## config.mk

```make
export PLATFORM = asap7
export DESIGN_NAME = barcode_tx
export DESIGN_NICKNAME = d
export VERILOG_FILES = /design/src/rtl/barcode_pkg.sv /design/src/rtl/bc_cell_timer.sv /design/src/rtl/barcode_tx.sv
export SDC_FILE = /design/constraint.sdc
export NUM_CORES = 1
export LEC_CHECK = 0
export ABC_AREA = 1
export BUFFER_PORTS_ARGS = -buffer_cell BUFx2_ASAP7_75t_R
export CAP_MARGIN = 20
export CORE_ASPECT_RATIO = 0.8
export CORE_MARGIN = 0.5
export CORE_UTILIZATION = 59
export CORNER = TC
export CTS_CLUSTER_DIAMETER = 5
export DETAILED_ROUTE_END_ITERATION = 7
export PLACE_DENSITY = 0.82
export REMOVE_ABC_BUFFERS = 1
export SLEW_MARGIN = 5
export SYNTH_ARGS = -nofsm -noshare
export SYNTH_HDL_FRONTEND = slang
export SYNTH_SLANG_ARGS = --single-unit
export TNS_END_PERCENT = 5
```

## constraint.sdc

```tcl
# times in ps, capacitances in fF
create_clock -name clk -period 340 [get_ports clk]
set_input_delay 51 -clock clk [delete_from_list [all_inputs] [get_ports clk]]
set_output_delay 51 -clock clk [all_outputs]
set_load 2 [all_outputs]
```

## src/rtl/barcode_pkg.sv

```systemverilog
// Shared definitions for the barcode link (transmitter and receiver):
// FSM state type and the low-pulse fractions of each cell type.
package barcode_pkg;

  typedef enum logic [1:0] {StIdle, StStart, StData} bc_state_e;

  // Low portion of a cell as num/den of the bit period
  localparam int unsigned StartLowNum = 1;
  localparam int unsigned StartLowDen = 2;
  localparam int unsigned Bit1LowNum  = 1;
  localparam int unsigned Bit1LowDen  = 4;
  localparam int unsigned Bit0LowNum  = 3;
  localparam int unsigned Bit0LowDen  = 4;

  function automatic int unsigned bc_low_clocks(input int unsigned period,
                                                input int unsigned num,
                                                input int unsigned den);
    return period * num / den;
  endfunction

endpackage

```

## src/rtl/bc_cell_timer.sv

```systemverilog
// Bit-cell timer: free-runs 0..BIT_PERIOD-1 while not cleared and flags the
// low/high transition points and the cell boundary.
module bc_cell_timer
  import barcode_pkg::*;
#(
  parameter int unsigned BIT_PERIOD = 512
) (
  input  logic i_clk,
  input  logic i_rst,
  input  logic i_clear,
  output logic o_quarter,
  output logic o_half,
  output logic o_three_quarter,
  output logic o_cell_end
);

  localparam int unsigned CntW = $clog2(BIT_PERIOD);
  localparam logic [CntW-1:0] LastCnt    = CntW'(BIT_PERIOD - 1);
  localparam logic [CntW-1:0] QuarterCnt =
      CntW'(bc_low_clocks(BIT_PERIOD, Bit1LowNum, Bit1LowDen));
  localparam logic [CntW-1:0] HalfCnt    =
      CntW'(bc_low_clocks(BIT_PERIOD, StartLowNum, StartLowDen));
  localparam logic [CntW-1:0] ThreeQCnt  =
      CntW'(bc_low_clocks(BIT_PERIOD, Bit0LowNum, Bit0LowDen));

  logic [CntW-1:0] r_cnt;
  logic            r_cell_end;

  // cell_end is registered so it never fires on the very first count of a frame
  always_ff @(posedge i_clk) begin
    if (i_rst || i_clear) begin
      r_cnt      <= '0;
      r_cell_end <= 1'b0;
    end else begin
      r_cell_end <= (r_cnt == LastCnt);
      r_cnt      <= (r_cnt == LastCnt) ? '0 : r_cnt + 1'b1;
    end
  end

  assign o_quarter       = (r_cnt == QuarterCnt);
  assign o_half          = (r_cnt == HalfCnt);
  assign o_three_quarter = (r_cnt == ThreeQCnt);
  assign o_cell_end      = r_cell_end;

endmodule

```

## src/rtl/barcode_tx.sv

```systemverilog
// Barcode line transmitter: start cell plus 8 pulse-width data cells, MSB first.
// Define BC_ID_CHECK_EN to reject IDs with ID[7:6] != 2'b00 (pulses id_err).
module barcode_tx
  import barcode_pkg::*;
#(
  parameter int unsigned BIT_PERIOD = 512
) (
  input  logic       clk,
  input  logic       rst,
  input  logic       send,
  input  logic [7:0] ID,
  output logic       BC,
  output logic       busy,
  output logic       done,
  output logic       id_err
);

  bc_state_e  r_state, w_state_nx;
  logic [7:0] r_sh, w_sh_nx;
  logic [2:0] r_bit, w_bit_nx;
  logic       r_bc, w_bc_nx;
  logic       r_busy, w_busy_nx;
  logic       r_done, w_done_nx;
  logic       r_id_err, w_id_err_nx;

  logic w_quarter, w_half, w_three_q, w_cell_end;
  logic w_id_ok, w_last_cell, w_timer_clr;

`ifdef BC_ID_CHECK_EN
  assign w_id_ok = (ID[7:6] == 2'b00);
`else
  assign w_id_ok = 1'b1;
`endif

  assign w_last_cell = (r_state == StData) && w_cell_end && (r_bit == 3'd0);
  // Restart the cell timer on a chained request accepted at the frame-end edge
  assign w_timer_clr = (r_state == StIdle) || w_last_cell;

  bc_cell_timer #(
    .BIT_PERIOD(BIT_PERIOD)
  ) u_timer (
    .i_clk          (clk),
    .i_rst          (rst),
    .i_clear        (w_timer_clr),
    .o_quarter      (w_quarter),
    .o_half         (w_half),
    .o_three_quarter(w_three_q),
    .o_cell_end     (w_cell_end)
  );

  always_ff @(posedge clk) begin
    if (rst) begin
      r_state  <= StIdle;
      r_sh     <= '0;
      r_bit    <= '0;
      r_bc     <= 1'b1;
      r_busy   <= 1'b0;
      r_done   <= 1'b0;
      r_id_err <= 1'b0;
    end else begin
      r_state  <= w_state_nx;
      r_sh     <= w_sh_nx;
      r_bit    <= w_bit_nx;
      r_bc     <= w_bc_nx;
      r_busy   <= w_busy_nx;
      r_done   <= w_done_nx;
      r_id_err <= w_id_err_nx;
    end
  end

  always_comb begin
    w_state_nx  = r_state;
    w_sh_nx     = r_sh;
    w_bit_nx    = r_bit;
    w_bc_nx     = r_bc;
    w_busy_nx   = r_busy;
    w_done_nx   = 1'b0;
    w_id_err_nx = 1'b0;

    unique case (r_state)
      StIdle: begin
        if (send) begin
          if (w_id_ok) begin
            w_state_nx = StStart;
            w_sh_nx    = ID;
            w_bit_nx   = 3'd7;
          end else begin
            w_id_err_nx = 1'b1;
          end
        end
      end
      StStart: begin
        // First cycle in START (busy still low) drives the frame's first falling edge
        if (!r_busy) begin
          w_bc_nx   = 1'b0;
          w_busy_nx = 1'b1;
        end else if (w_cell_end) begin
          w_state_nx = StData;
          w_bc_nx    = 1'b0;
        end else if (w_half) begin
          w_bc_nx = 1'b1;
        end
      end
      StData: begin
        if (w_cell_end) begin
          if (r_bit == 3'd0) begin
            w_bc_nx    = 1'b1;
            w_busy_nx  = 1'b0;
            w_done_nx  = 1'b1;
            w_state_nx = StIdle;
            if (send) begin
              if (w_id_ok) begin
                w_state_nx = StStart;
                w_sh_nx    = ID;
                w_bit_nx   = 3'd7;
              end else begin
                w_id_err_nx = 1'b1;
              end
            end
          end else begin
            w_bit_nx = r_bit - 3'd1;
            w_bc_nx  = 1'b0;
          end
        end else if (r_sh[r_bit] ? w_quarter : w_three_q) begin
          w_bc_nx = 1'b1;
        end
      end
      default: w_state_nx = StIdle;
    endcase
  end

  assign BC     = r_bc;
  assign busy   = r_busy;
  assign done   = r_done;
  assign id_err = r_id_err;

endmodule

```

# == Word level (Yosys, flattened, before mapping) ==
# Index checks and enable logic that the tools add are counted.
# W data, S select, Z words.
# totals
ff_bits,26
inputBits,11
output_inout_bits,4
word_cells,69
# classes
n_addsub,2
order_cmp,1
eq_ne,13
n_mux,28
bitwise,2
reduce_logical,15
# op_table
operator,n
$eq A9 B9 Y1 const B,3
$mux W8,3
$pmux W8 S2,1
$mux W1,11
$mux W2,5
$add A9 B1 Y9 const B,1
$eq A9 B8 Y1 const B,1
$mux W3,3
$reduce_and A3 Y1,3
$ne A2 B1 Y1 const B,3
$pmux W2 S3,1
$pmux W3 S2,1
$reduce_and A5 Y1,1
$lt A3 B4 Y1 const B,1
$ne A2 B2 Y1 const B,2
$ne A4 B2 Y1 const B,1
$pmux W1 S2,2
$reduce_bool A2 Y1,2
$bmux W1 S3,1
$logic_not A3 Y1,1
$ne A3 B1 Y1 const B,1
$reduce_or A3 Y1,1
$sub A3 B1 Y3 const B,1
$eq A2 B1 Y1 const B,1
other kinds (7),10

# == Depth between registers and ports, before layout ==
# Gate-level depths: netlist (run 1).
# depth
word_depth,6
depth_mapped,12
mapped_depth_nobuf,11

# == By module ==
# A second synthesis (run 1) with hierarchy kept.
# hier_totals
hier_cells,166
area_unflattened_um2,21.389
# modules_own_cells
module,instances,cells_per_inst,area_per_inst_um2,seq_area_each_um2
barcode_tx,1,113,14.128,4.666
bc_cell_timer,1,53,7.261,2.916

# == Worst setup path after synthesis (run 1) ==
# No wires, ideal clock.
# synth_path
path_kind,register to register
from,register r_state[0]
to,register r_sh[6]
setup_time_ps,20.1
arrival_ps,258.0
t_required_ps,319.9
path_slack_ps,61.9
stages_incl_launch_ff,11
path_buffers,1
synth_period_minus_slack_ps,278.1
cell_sequence,DFFHQNx1 -> INVx3 -> NOR2x1 -> INVx2 -> NOR2x1 -> INVx1 -> AND3x4 -> INVx2 -> BUFx6f -> NAND2x1 -> OA211x2
# synth_between
elab_chain_cells,3
word_cells_on_any_way,7
cone_classes,3 x eq/ne; 1 x mux; 3 x reduce/logical
# synth_rtl
item,line_no,text
"start, declared",barcode_tx.sv:18,"bc_state_e r_state, w_state_nx;"
"start signal, assigned",barcode_tx.sv:53,r_state <= StIdle;
"start signal, assigned",barcode_tx.sv:61,r_state <= w_state_nx;
$eq A2 B2 Y1 / $logic_not A2 Y1 (equally long branches),barcode_tx.sv:80,unique case (r_state)
$ne A2 B1 Y1 (no source line) / $reduce_bool A2 Y1 (equally long branches),n/a,
$reduce_and A3 Y1 (no source line),n/a,
"end signal, assigned",barcode_tx.sv:62,r_sh <= w_sh_nx;
"end, declared",barcode_tx.sv:19,"logic [7:0] r_sh, w_sh_nx;"
# Parallel ways exist; a longest one is shown, timed or not.
# A chain may end at the register's enable or synchronous reset.

# == Worst setup path in the final report (run 1) ==
# layout_path
from,register r_state[0]
to,register r_sh[7]
# Same word-level chain as after synthesis.

==> qor.yml, run 1 <==
status: "finished, final reports clean"
die_x_um: 7.78
max-vdd-ir-drop_v: 0.00233
cts_tree: "done"
h-tree-depth: 1
synth-seq-cells: 26
drc: 0
finalSetupViolations: 0
start_util_pct: 63.2
overflow: 0
die_height_um: 6.43
drv_slew: 0
fmax_mhz: 3350
hpwl_um: 264
wl_m2_um: 132
synth_area_leaders: "DFFHQNx1, NOR2x1, AOI21x1"
cts_root_buffer: "BUFx2"
worstPathCellList: "INVx3 > NOR2x1 > INVx2 > NOR2x1 > INVx1 > AND3x4 > INVx2 > NAND2x1 > OA211x2"
grt_max_degree: 16
cts_sinks: 26
grt_pass1_wl_um: 584
cp_max_fo: 12
cp_data_required_time_ps: 385
drive_above_1_share_pct: 25.9
leakage_nw: 19.4
synth_top_area_share_pct: 34.9
netlist_area_sq_um: 21.7
seqCellArea_sq_um: 7.58
hold_viol_final: 0
avgViaCountPerCell: 6.52
die-area_sq_um: 50.0
min_path_cells: 2
gp_congestion: 0.547
reg2reg_depth: 9
end_kind: "flip-flop"
holdCritPathClass: "in -> reg"
cts_buffers: 3
vias: 1505
drv_cap: 0
tightestPinTransition_ps: 80.1
synth_largest_area_cell: "DFFHQNx1"
post_cts.repair.setup_buffers: 0
io_pins: 15
wl_per_cell_um: 1.43
hold_buffers: 0
fin_crit_sh_pct: 87.8
grt_pass1_vias: 1462
wl_m3_um: 162
multi_input_area_sq_um: 11.9
syn_area_per_cell_sq_um: 0.120
area_delta_synth_final_pct: 7.92
relSlewSlack_pct: 75.0
clkTransAtPathRegs_ps: 47
num_rows: 19
rsz0062_at_grt: "no"
cts.path.max_buffers: 2
min_from: "rst"
hold_end: "r_bit[1]$_SDFFE_PP0P_"
startpoint_type: "flip-flop"
worstReg2RegStart: "r_state[0]$_SDFFE_PP0P_"
first_iter_violations: 18
port_buffers: 13
first_pass_iters: 2
r2r_end: "r_sh[7]$_SDFFE_PP0P_"
cp_slowest_stage_delay_ps: 84
antenna_cells: 0
ant_nets: 0
yosysWarnings: 1
layout_min_cycle_time_ps: 298
coreArea_sq_um: 34.4
setup_tns_ps: 0
finClkSkew_ps: 6.11
drt-total-wl_um: 330
r2r_slack_ps: 42
globalRouteTotalUtil_pct: 9.10
worst_path_max_delay_cell: "DFFHQNx1"
final_util_pct: 68.2
p_per_area_mw_per_mm2: 9120
synthCells: 181
wl_m4_um: 31
cp.buffers_inverters: 4
ys_seq_area_share_pct: 34.9
cts_repair_resize_count: 0
synth.distinct_cells: 26
fin_nets: 205
crit_type: "reg -> reg"
clock_latency_ps: 53
n_fill_cell: 192
arrival_ps: 343
crit_family: "simple AND/OR/NAND/NOR gates"
-- state kept, by name (all words and copies together) (netlist names) --
| register | cells |
|---|---|
| u_timer.o_cell_end | 1 |
| done | 1 |
| u_timer.r_cnt | 9 |
| busy | 1 |
| BC | 1 |
| r_sh | 8 |
| r_bit | 3 |
| r_state | 2 |
-- layer usage --
layer	track usage [%]	up-vias	part of all wire, %
M1	-	607	-
M2	21.4	794	40
M3	18.6	95	49
M4	2.82	9	9.4
M5	1.42	0	1.5
M6	0	0	0
M7	0	-	0
-- cell usage in the layout, fill, tap and decap left out, drive strengths merged --
| cell type | n |
|---|---|
| INV | 31 |
| AOI21 | 12 |
| OR2 | 2 |
| OA211 | 4 |
| NOR2 | 24 |
| AO221 | 1 |
| NAND2 | 14 |
| OAI21 | 12 |
| AND4 | 1 |
| AO32 | 1 |
| XNOR2 | 4 |
| OA21 | 12 |
| AO21 | 9 |
| OR3 | 6 |
| BUF | 18 |
| DFFHQN | 26 |
| AND2 | 2 |
| OR4 | 1 |
| XOR2 | 1 |
| AND3 | 11 |
| TIELO | 1 |
-- synthesized netlist by cell type --
cell	count
AND2x4	1
NAND2x1	14
XNOR2x2	4
BUFx6f	4
INVx1	25
AND3x4	1
OA211x2	4
AO21x1	9
INVx3	1
AND3x1	10
AND4x1	1
NOR2x1	24
AND2x2	1
OR3x1	6
INVx2	4
XOR2x2	1
OR4x1	1
AO221x1	1
AO32x1	1
OA21x2	12
BUFx2	3
AOI21x1	12
OR2x2	2
TIELOx1	1
DFFHQNx1	26
OAI21x1	12
-- power breakdown --
part / switching, mW / internal (mW) / total (mW)
Combinational: 0.0378 / 0.0291 / 0.0669
Sequential: 0.00746 / 0.101 / 0.108
Clock: 0.0281 / 0.0105 / 0.0386
-- worst max path at each step --
| stage | startpoint | endpoint | slack [ps] | depth (start not counted) |
|---|---|---|---|---|
| final | r_state[0]$_SDFFE_PP0P_ | r_sh[7]$_SDFFE_PP0P_ | 42 | 9 |
| after global routing | r_state[0]$_SDFFE_PP0P_ | r_sh[7]$_SDFFE_PP0P_ | 33 | 9 |
| after CTS | r_state[0]$_SDFFE_PP0P_ | r_sh[7]$_SDFFE_PP0P_ | 49 | 9 |
| after detailed placement | r_state[0]$_SDFFE_PP0P_ | r_sh[7]$_SDFFE_PP0P_ | 50 | 9 |
| after global placement | r_state[0]$_SDFFE_PP0P_ | r_sh[7]$_SDFFE_PP0P_ | 59 | 9 |
| after floorplan | r_bit[1]$_SDFFE_PP0P_ | r_sh[2]$_SDFFE_PP0P_ | 60 | 7 |
-- final cells by class --
class                      instances  area share, %
multi-input combinational        117           50.7
sequential                        26           32.4
inverter                          30           5.97
timing repair buffer              15           4.79
tap                               38           4.73
clock buffer                       3          0.933
clock inverter                     1          0.311
tie                                1          0.187
-- per-stage QoR --
| step | power (mW) | hold WS (ps) | setup slack, ps | cell area [sq um] | std cells |
|---|---|---|---|---|---|
| 2_1_floorplan | 0.168 | 45.7 | 59.5 | 20.9 | 174 |
| 3_3_place_gp | 0.178 | 65.4 | 59.0 | 23.1 | 227 |
| 3_5_place_dp | 0.179 | 66.2 | 50.3 | 23.1 | 227 |
| 4_1_cts | 0.214 | 12.7 | 48.6 | 23.4 | 231 |
| 5_1_grt | 0.221 | 8.21 | 33.4 | 23.4 | 231 |
| 6_report | 0.214 | 12.6 | 41.6 | 23.4 | 231 |
-- kinds of logic (layout without fill, tap and decap cells) --
family / Yosys count / in the layout / synth area share [%]
DFF: 26 / 26 / 34.9
buffers and inverters: 37 / 49 / 10.1
AOI/OAI and AO/OA: 51 / 51 / 25.5
other: 1 / 1 / 0.201
and+or+nand+nor: 61 / 61 / 25.5
xor gates and xnor gates: 5 / 5 / 3.69
Note: power is estimated with default switching activity, not from simulation.
==> run 2: changes to the inputs <==
SYNTH_HIERARCHICAL = 1   (was not set)
SYNTH_MINIMUM_KEEP_SIZE = 0   (was not set)
==> qor.yml, run 2 <==
status: "finished, final reports clean"
max-vdd-ir-drop_v: 0.00211
reg2reg_depth: 6
relSlewSlack_pct: 68.5
cts.path.max_buffers: 2
multi_input_area_sq_um: 11.8
holdWs_ps: 14.7
wl_per_cell_um: 1.43
grt_pass1_wl_um: 533
r2r_end: "u_timer/r_cnt[7]$_SDFF_PP0_"
clock_latency_ps: 49
n_fill_cell: 190
drv_slew: 0
synth-seq-cells: 26
die_height_um: 6.39
coreArea_sq_um: 34.1
cts_sinks: 26
r2r_slack_ps: 50
fin_cells: 214
netlist_area_sq_um: 21.4
grt_pass1_vias: 1353
p_per_area_mw_per_mm2: 8660
hpwl_um: 241
top_regs: "u_timer/r_cnt (9), r_sh (8), r_bit (3)"
leakage_nw: 18.6
grt_max_degree: 17
min_from: "rst"
synth.distinct_cells: 33
start_util_pct: 62.8
ant_nets: 0
dp_cells: 211
worstReg2RegStart: "r_state[0]$_SDFFE_PP0P_"
dp_slack_ps: 53.2
tightestPinTransition_ps: 101
yosysWarnings: 33
vias: 1345
arrival_ps: 329
globalRouteTotalUtil_pct: 8.49
clkTransAtPathRegs_ps: 41
synth_area_leaders: "DFFHQNx1, NOR2x1, AOI21x1"
first_pass_iters: 2
total_power_mw: 0.198
syn_area_per_cell_sq_um: 0.129
finalSetupViolations: 0
area_delta_synth_final_pct: 7.02
hold_end: "r_bit[1]$_SDFFE_PP0P_"
ys_seq_area_share_pct: 35.4
h-tree-depth: 1
synth_common_cells: "DFFHQNx1, NOR2x1, INVx1"
cts_buffers: 3
hold_viol_final: 0
ys.flop_type: "DFFHQNx1"
crit_type: "reg -> reg"
gp_congestion: 0.493
layout_min_cycle_time_ps: 290
drv_cap: 0
cp_max_fo: 9
mostFrequentLayoutCells: "DFFHQNx1, NOR2x1, INVx1, BUFx2, NAND2x1"
cp_data_required_time_ps: 378
synth_largest_area_cell: "DFFHQNx1"
overflow: 0
cts_root_buffer: "BUFx2"
end_kind: "flip-flop"
synth_top_area_share_pct: 35.4
drt-total-wl_um: 306
top_register: "u_timer/r_cnt"
antenna_cells: 0
drc: 0
avgViaCountPerCell: 6.29
cts_tree: "done"
io_pins: 15
fin_nets: 189
setup_tns_ps: 0
post_cts.repair.setup_buffers: 0
num_rows: 19
min_path_cells: 2
final_util_pct: 67.2
hold_buffers: 0
rsz0062_at_grt: "no"
synth_most_common_cell: "DFFHQNx1"
die_x_um: 7.73
holdCritPathClass: "in -> reg"
place_area_sq_um: 22.7
finClkSkew_ps: 4.17
first_iter_violations: 21
final_cell_area_sq_um: 22.9
seqCellArea_sq_um: 7.58
cts_repair_resize_count: 0
die-area_sq_um: 49.4
largest_reg_flops: 9
final_common_cell: "DFFHQNx1"
async_flop_share_pct: 0
port_buffers: 13
fmax_mhz: 3440
fin_ws_ps: 49.6
drive_above_1_share_pct: 30.7
startpoint_type: "flip-flop"
synthCells: 166
fin_crit_sh_pct: 85.4
-- run 2: cell count changes in the layout (fill, tap and decap cells not counted), sizes merged, moves of 4 or more --
cell	before	now
AND2	2	6
AND4	1	5
OAI21	12	6
INV	31	22
AND3	11	3
OA21	12	5
OA211	4	8
-- run 2: cell families (layout without fill, tap and decap cells) --
family,after synthesis,after routing,share of synthesized area (%)
XOR/XNOR,6,6,4.50
flip-flops,26,26,35.4
AND/OR/NAND/NOR,62,62,28.3
other,1,1,0.204
AO/OA/AOI/OAI,43,43,22.6
buffers and inverters,28,38,9.00
-- run 2: worst max-delay path by stage --
stage / startpoint / endpoint / slack, ps / depth (start not counted)
final: r_state[0]$_SDFFE_PP0P_ / u_timer/r_cnt[7]$_SDFF_PP0_ / 50 / 6
after global routing: r_state[0]$_SDFFE_PP0P_ / u_timer/r_cnt[8]$_SDFF_PP0_ / 38 / 6
after CTS: r_state[0]$_SDFFE_PP0P_ / u_timer/r_cnt[7]$_SDFF_PP0_ / 49 / 6
after detailed placement: r_state[0]$_SDFFE_PP0P_ / u_timer/r_cnt[7]$_SDFF_PP0_ / 53 / 6
after global placement: r_state[0]$_SDFFE_PP0P_ / u_timer/r_cnt[7]$_SDFF_PP0_ / 60 / 6
after floorplan: r_state[0]$_SDFFE_PP0P_ / u_timer/r_cnt[7]$_SDFF_PP0_ / 72 / 6
-- run 2: area by class of cell --
| class | instances | share of cell area [%] |
|---|---|---|
| clock buffer | 3 | 0.955 |
| inverter | 22 | 5.03 |
| tie | 1 | 0.191 |
| sequential | 26 | 33.1 |
| timing repair buffer | 13 | 4.14 |
| tap | 38 | 4.84 |
| multi-input combinational | 111 | 51.7 |
-- run 2: per-layer routing --
layer	wire [um]	part of all wire, %	track usage, %	vias up
M3	153	50	17.1	56
M5	6	2.0	2.16	0
M6	0	0	0	0
M1	-	-	-	562
M2	123	40	19.3	716
M7	0	0	0	-
M4	22	7.2	3.03	11
-- run 2: worst max-delay path: stages, from the launching register on --
cell and delay, ps:
DFFHQNx1 84, NAND2x2 43, NOR2x1 32, AO22x1 37, NOR2x1 16, OAI21x1 42
AOI21x1 23
-- run 2: power by group --
part           internal [mW]  total [mW]  switching (mW)
Clock                0.00928      0.0344          0.0251
Combinational         0.0244      0.0542          0.0298
Sequential             0.100       0.110         0.00927
Total                  0.134       0.198          0.0642
==> run 3: changes to the inputs <==
PLACE_DENSITY = 0.83   (was 0.82)
==> qor.yml, run 3 (same netlist as run 2, synthesis figures left out) <==
relSlewSlack_pct: 68.5
avgViaCountPerCell: 6.36
finalSetupViolations: 0
final_common_cell: "DFFHQNx1"
reg2reg_depth: 6
worst_path_most_repeated_cell: "NOR2x1"
holdCritPathClass: "in -> reg"
worst-path-stages: 6
p_per_area_mw_per_mm2: 8790
vias: 1368
arrival_ps: 332
first_iter_violations: 18
worstReg2RegStart: "r_state[0]$_SDFFE_PP0P_"
die_x_um: 7.73
clock_latency_ps: 52
die-area_sq_um: 49.4
ant_nets: 0
clkTransAtPathRegs_ps: 45
cp_slowest_stage_delay_ps: 85
globalRouteTotalUtil_pct: 8.32
cts_root_buffer: "BUFx2"
setup_tns_ps: 0
cp_max_fo: 9
drc: 0
r2r_end: "u_timer/r_cnt[8]$_SDFF_PP0_"
start_util_pct: 62.8
r2r_slack_ps: 49
crit_path_start: "r_state[0]$_SDFFE_PP0P_"
grt_max_degree: 17
drv_cap: 0
h-tree-depth: 1
startpoint_type: "flip-flop"
hold_buffers: 0
fin_cells: 215
hold_viol_final: 0
num_rows: 19
mostFrequentLayoutCells: "DFFHQNx1, NOR2x1, INVx1, BUFx2, NAND2x1"
max-vdd-ir-drop_v: 0.00251
gp_congestion: 0.495
drive_above_1_share_pct: 31.1
rsz0062_at_grt: "no"
overflow: 0
finClkSkew_ps: 5.55
grt_pass1_wl_um: 518
top_regs: "u_timer/r_cnt (9), r_sh (8), r_bit (3)"
fin_nets: 189
post_cts.repair.setup_buffers: 0
worst_path_max_delay_cell: "DFFHQNx1"
drt-total-wl_um: 307
drv_slew: 0
cts_tree: "done"
crit_type: "reg -> reg"
dp_cells: 211
cts_repair_resize_count: 0
setup.worst_path.end: "u_timer/r_cnt[8]$_SDFF_PP0_"
fin_crit_sh_pct: 85.6
hpwl_um: 239
status: "finished, final reports clean"
fmax_mhz: 3440
port_buffers: 13
grt_pass1_vias: 1289
leakage_nw: 18.7
crit_family: "compound AO/OA/AOI/OAI gates"
worstPathCellList: "NAND2x2 > NOR2x1 > AO22x1 > NOR2x1 > OAI21x1 > AOI21x1"
tightestPinTransition_ps: 101
io_pins: 15
top_register: "u_timer/r_cnt"
layout_min_cycle_time_ps: 291
antenna_cells: 0
end_kind: "flip-flop"
cts_sinks: 26
first_pass_iters: 2
die_height_um: 6.39
cts_buffers: 3
cp_data_required_time_ps: 381
coreArea_sq_um: 34.1
cp.buffers_inverters: 0
area_delta_synth_final_pct: 7.36
wl_per_cell_um: 1.43
cts.path.max_buffers: 2
largest_reg_flops: 9
run 3: changes by cell type in the layout (fill, tap and decap cells not counted), sizes merged:
cell | previous run | this run
INV | 22 | 23
run 3: per-layer routing:
metal | up-vias | GRT usage (%) | routed length (um)
M7 | - | 0 | 0
M4 | 14 | 3.63 | 20
M2 | 735 | 18.7 | 127
M5 | 0 | 1.98 | 4
M6 | 0 | 0 | 0
M3 | 56 | 16.5 | 153
M1 | 563 | - | -
run 3: worst min path at each step:
stage / from / to / depth (start not counted) / slack [ps]
4_1_cts: rst / busy$_SDFFE_PP0P_ / 2 / 13
6_report: rst / busy$_SDFFE_PP0P_ / 2 / 13
5_1_grt: rst / busy$_SDFFE_PP0P_ / 2 / 13
3_5_place_dp: BC$_SDFFE_PP1P_ / BC$_SDFFE_PP1P_ / 3 / 64
2_1_floorplan: rst / busy$_SDFFE_PP0P_ / 1 / 46
3_3_place_gp: BC$_SDFFE_PP1P_ / BC$_SDFFE_PP1P_ / 3 / 63
run 3: layout make-up:
type	instances	area, sq um
Clock buffer	3	0.219
Inverter	22	1.15
Fill cell	187	11.1
Timing Repair Buffer	13	0.948
Clock inverter	1	0.0729
Multi-Input combinational cell	111	11.8
Tie cell	1	0.0437
Tap cell	38	1.11
Sequential cell	26	7.58
run 3: power by group:
group | switching [mW] | internal (mW) | total (mW) | leakage [nW]
logic | 0.0297 | 0.0244 | 0.0541 | 12.6
clock network | 0.0275 | 0.0105 | 0.0379 | 0.281
registers | 0.00941 | 0.100 | 0.110 | 5.80
run 3: stage by stage:
stage	power (mW)	hold slack (ps)	instance area, sq um	util, %	setup slack (ps)
6_report	0.202	13.3	23.0	67.4	49.0
3_5_place_dp	0.168	63.6	22.7	66.5	55.6
2_1_floorplan	0.159	45.7	20.6	-	72.5
5_1_grt	0.208	12.6	23.0	67.4	36.3
4_1_cts	0.202	13.3	23.0	67.4	49.6
3_3_place_gp	0.167	62.6	22.7	66.5	59.8
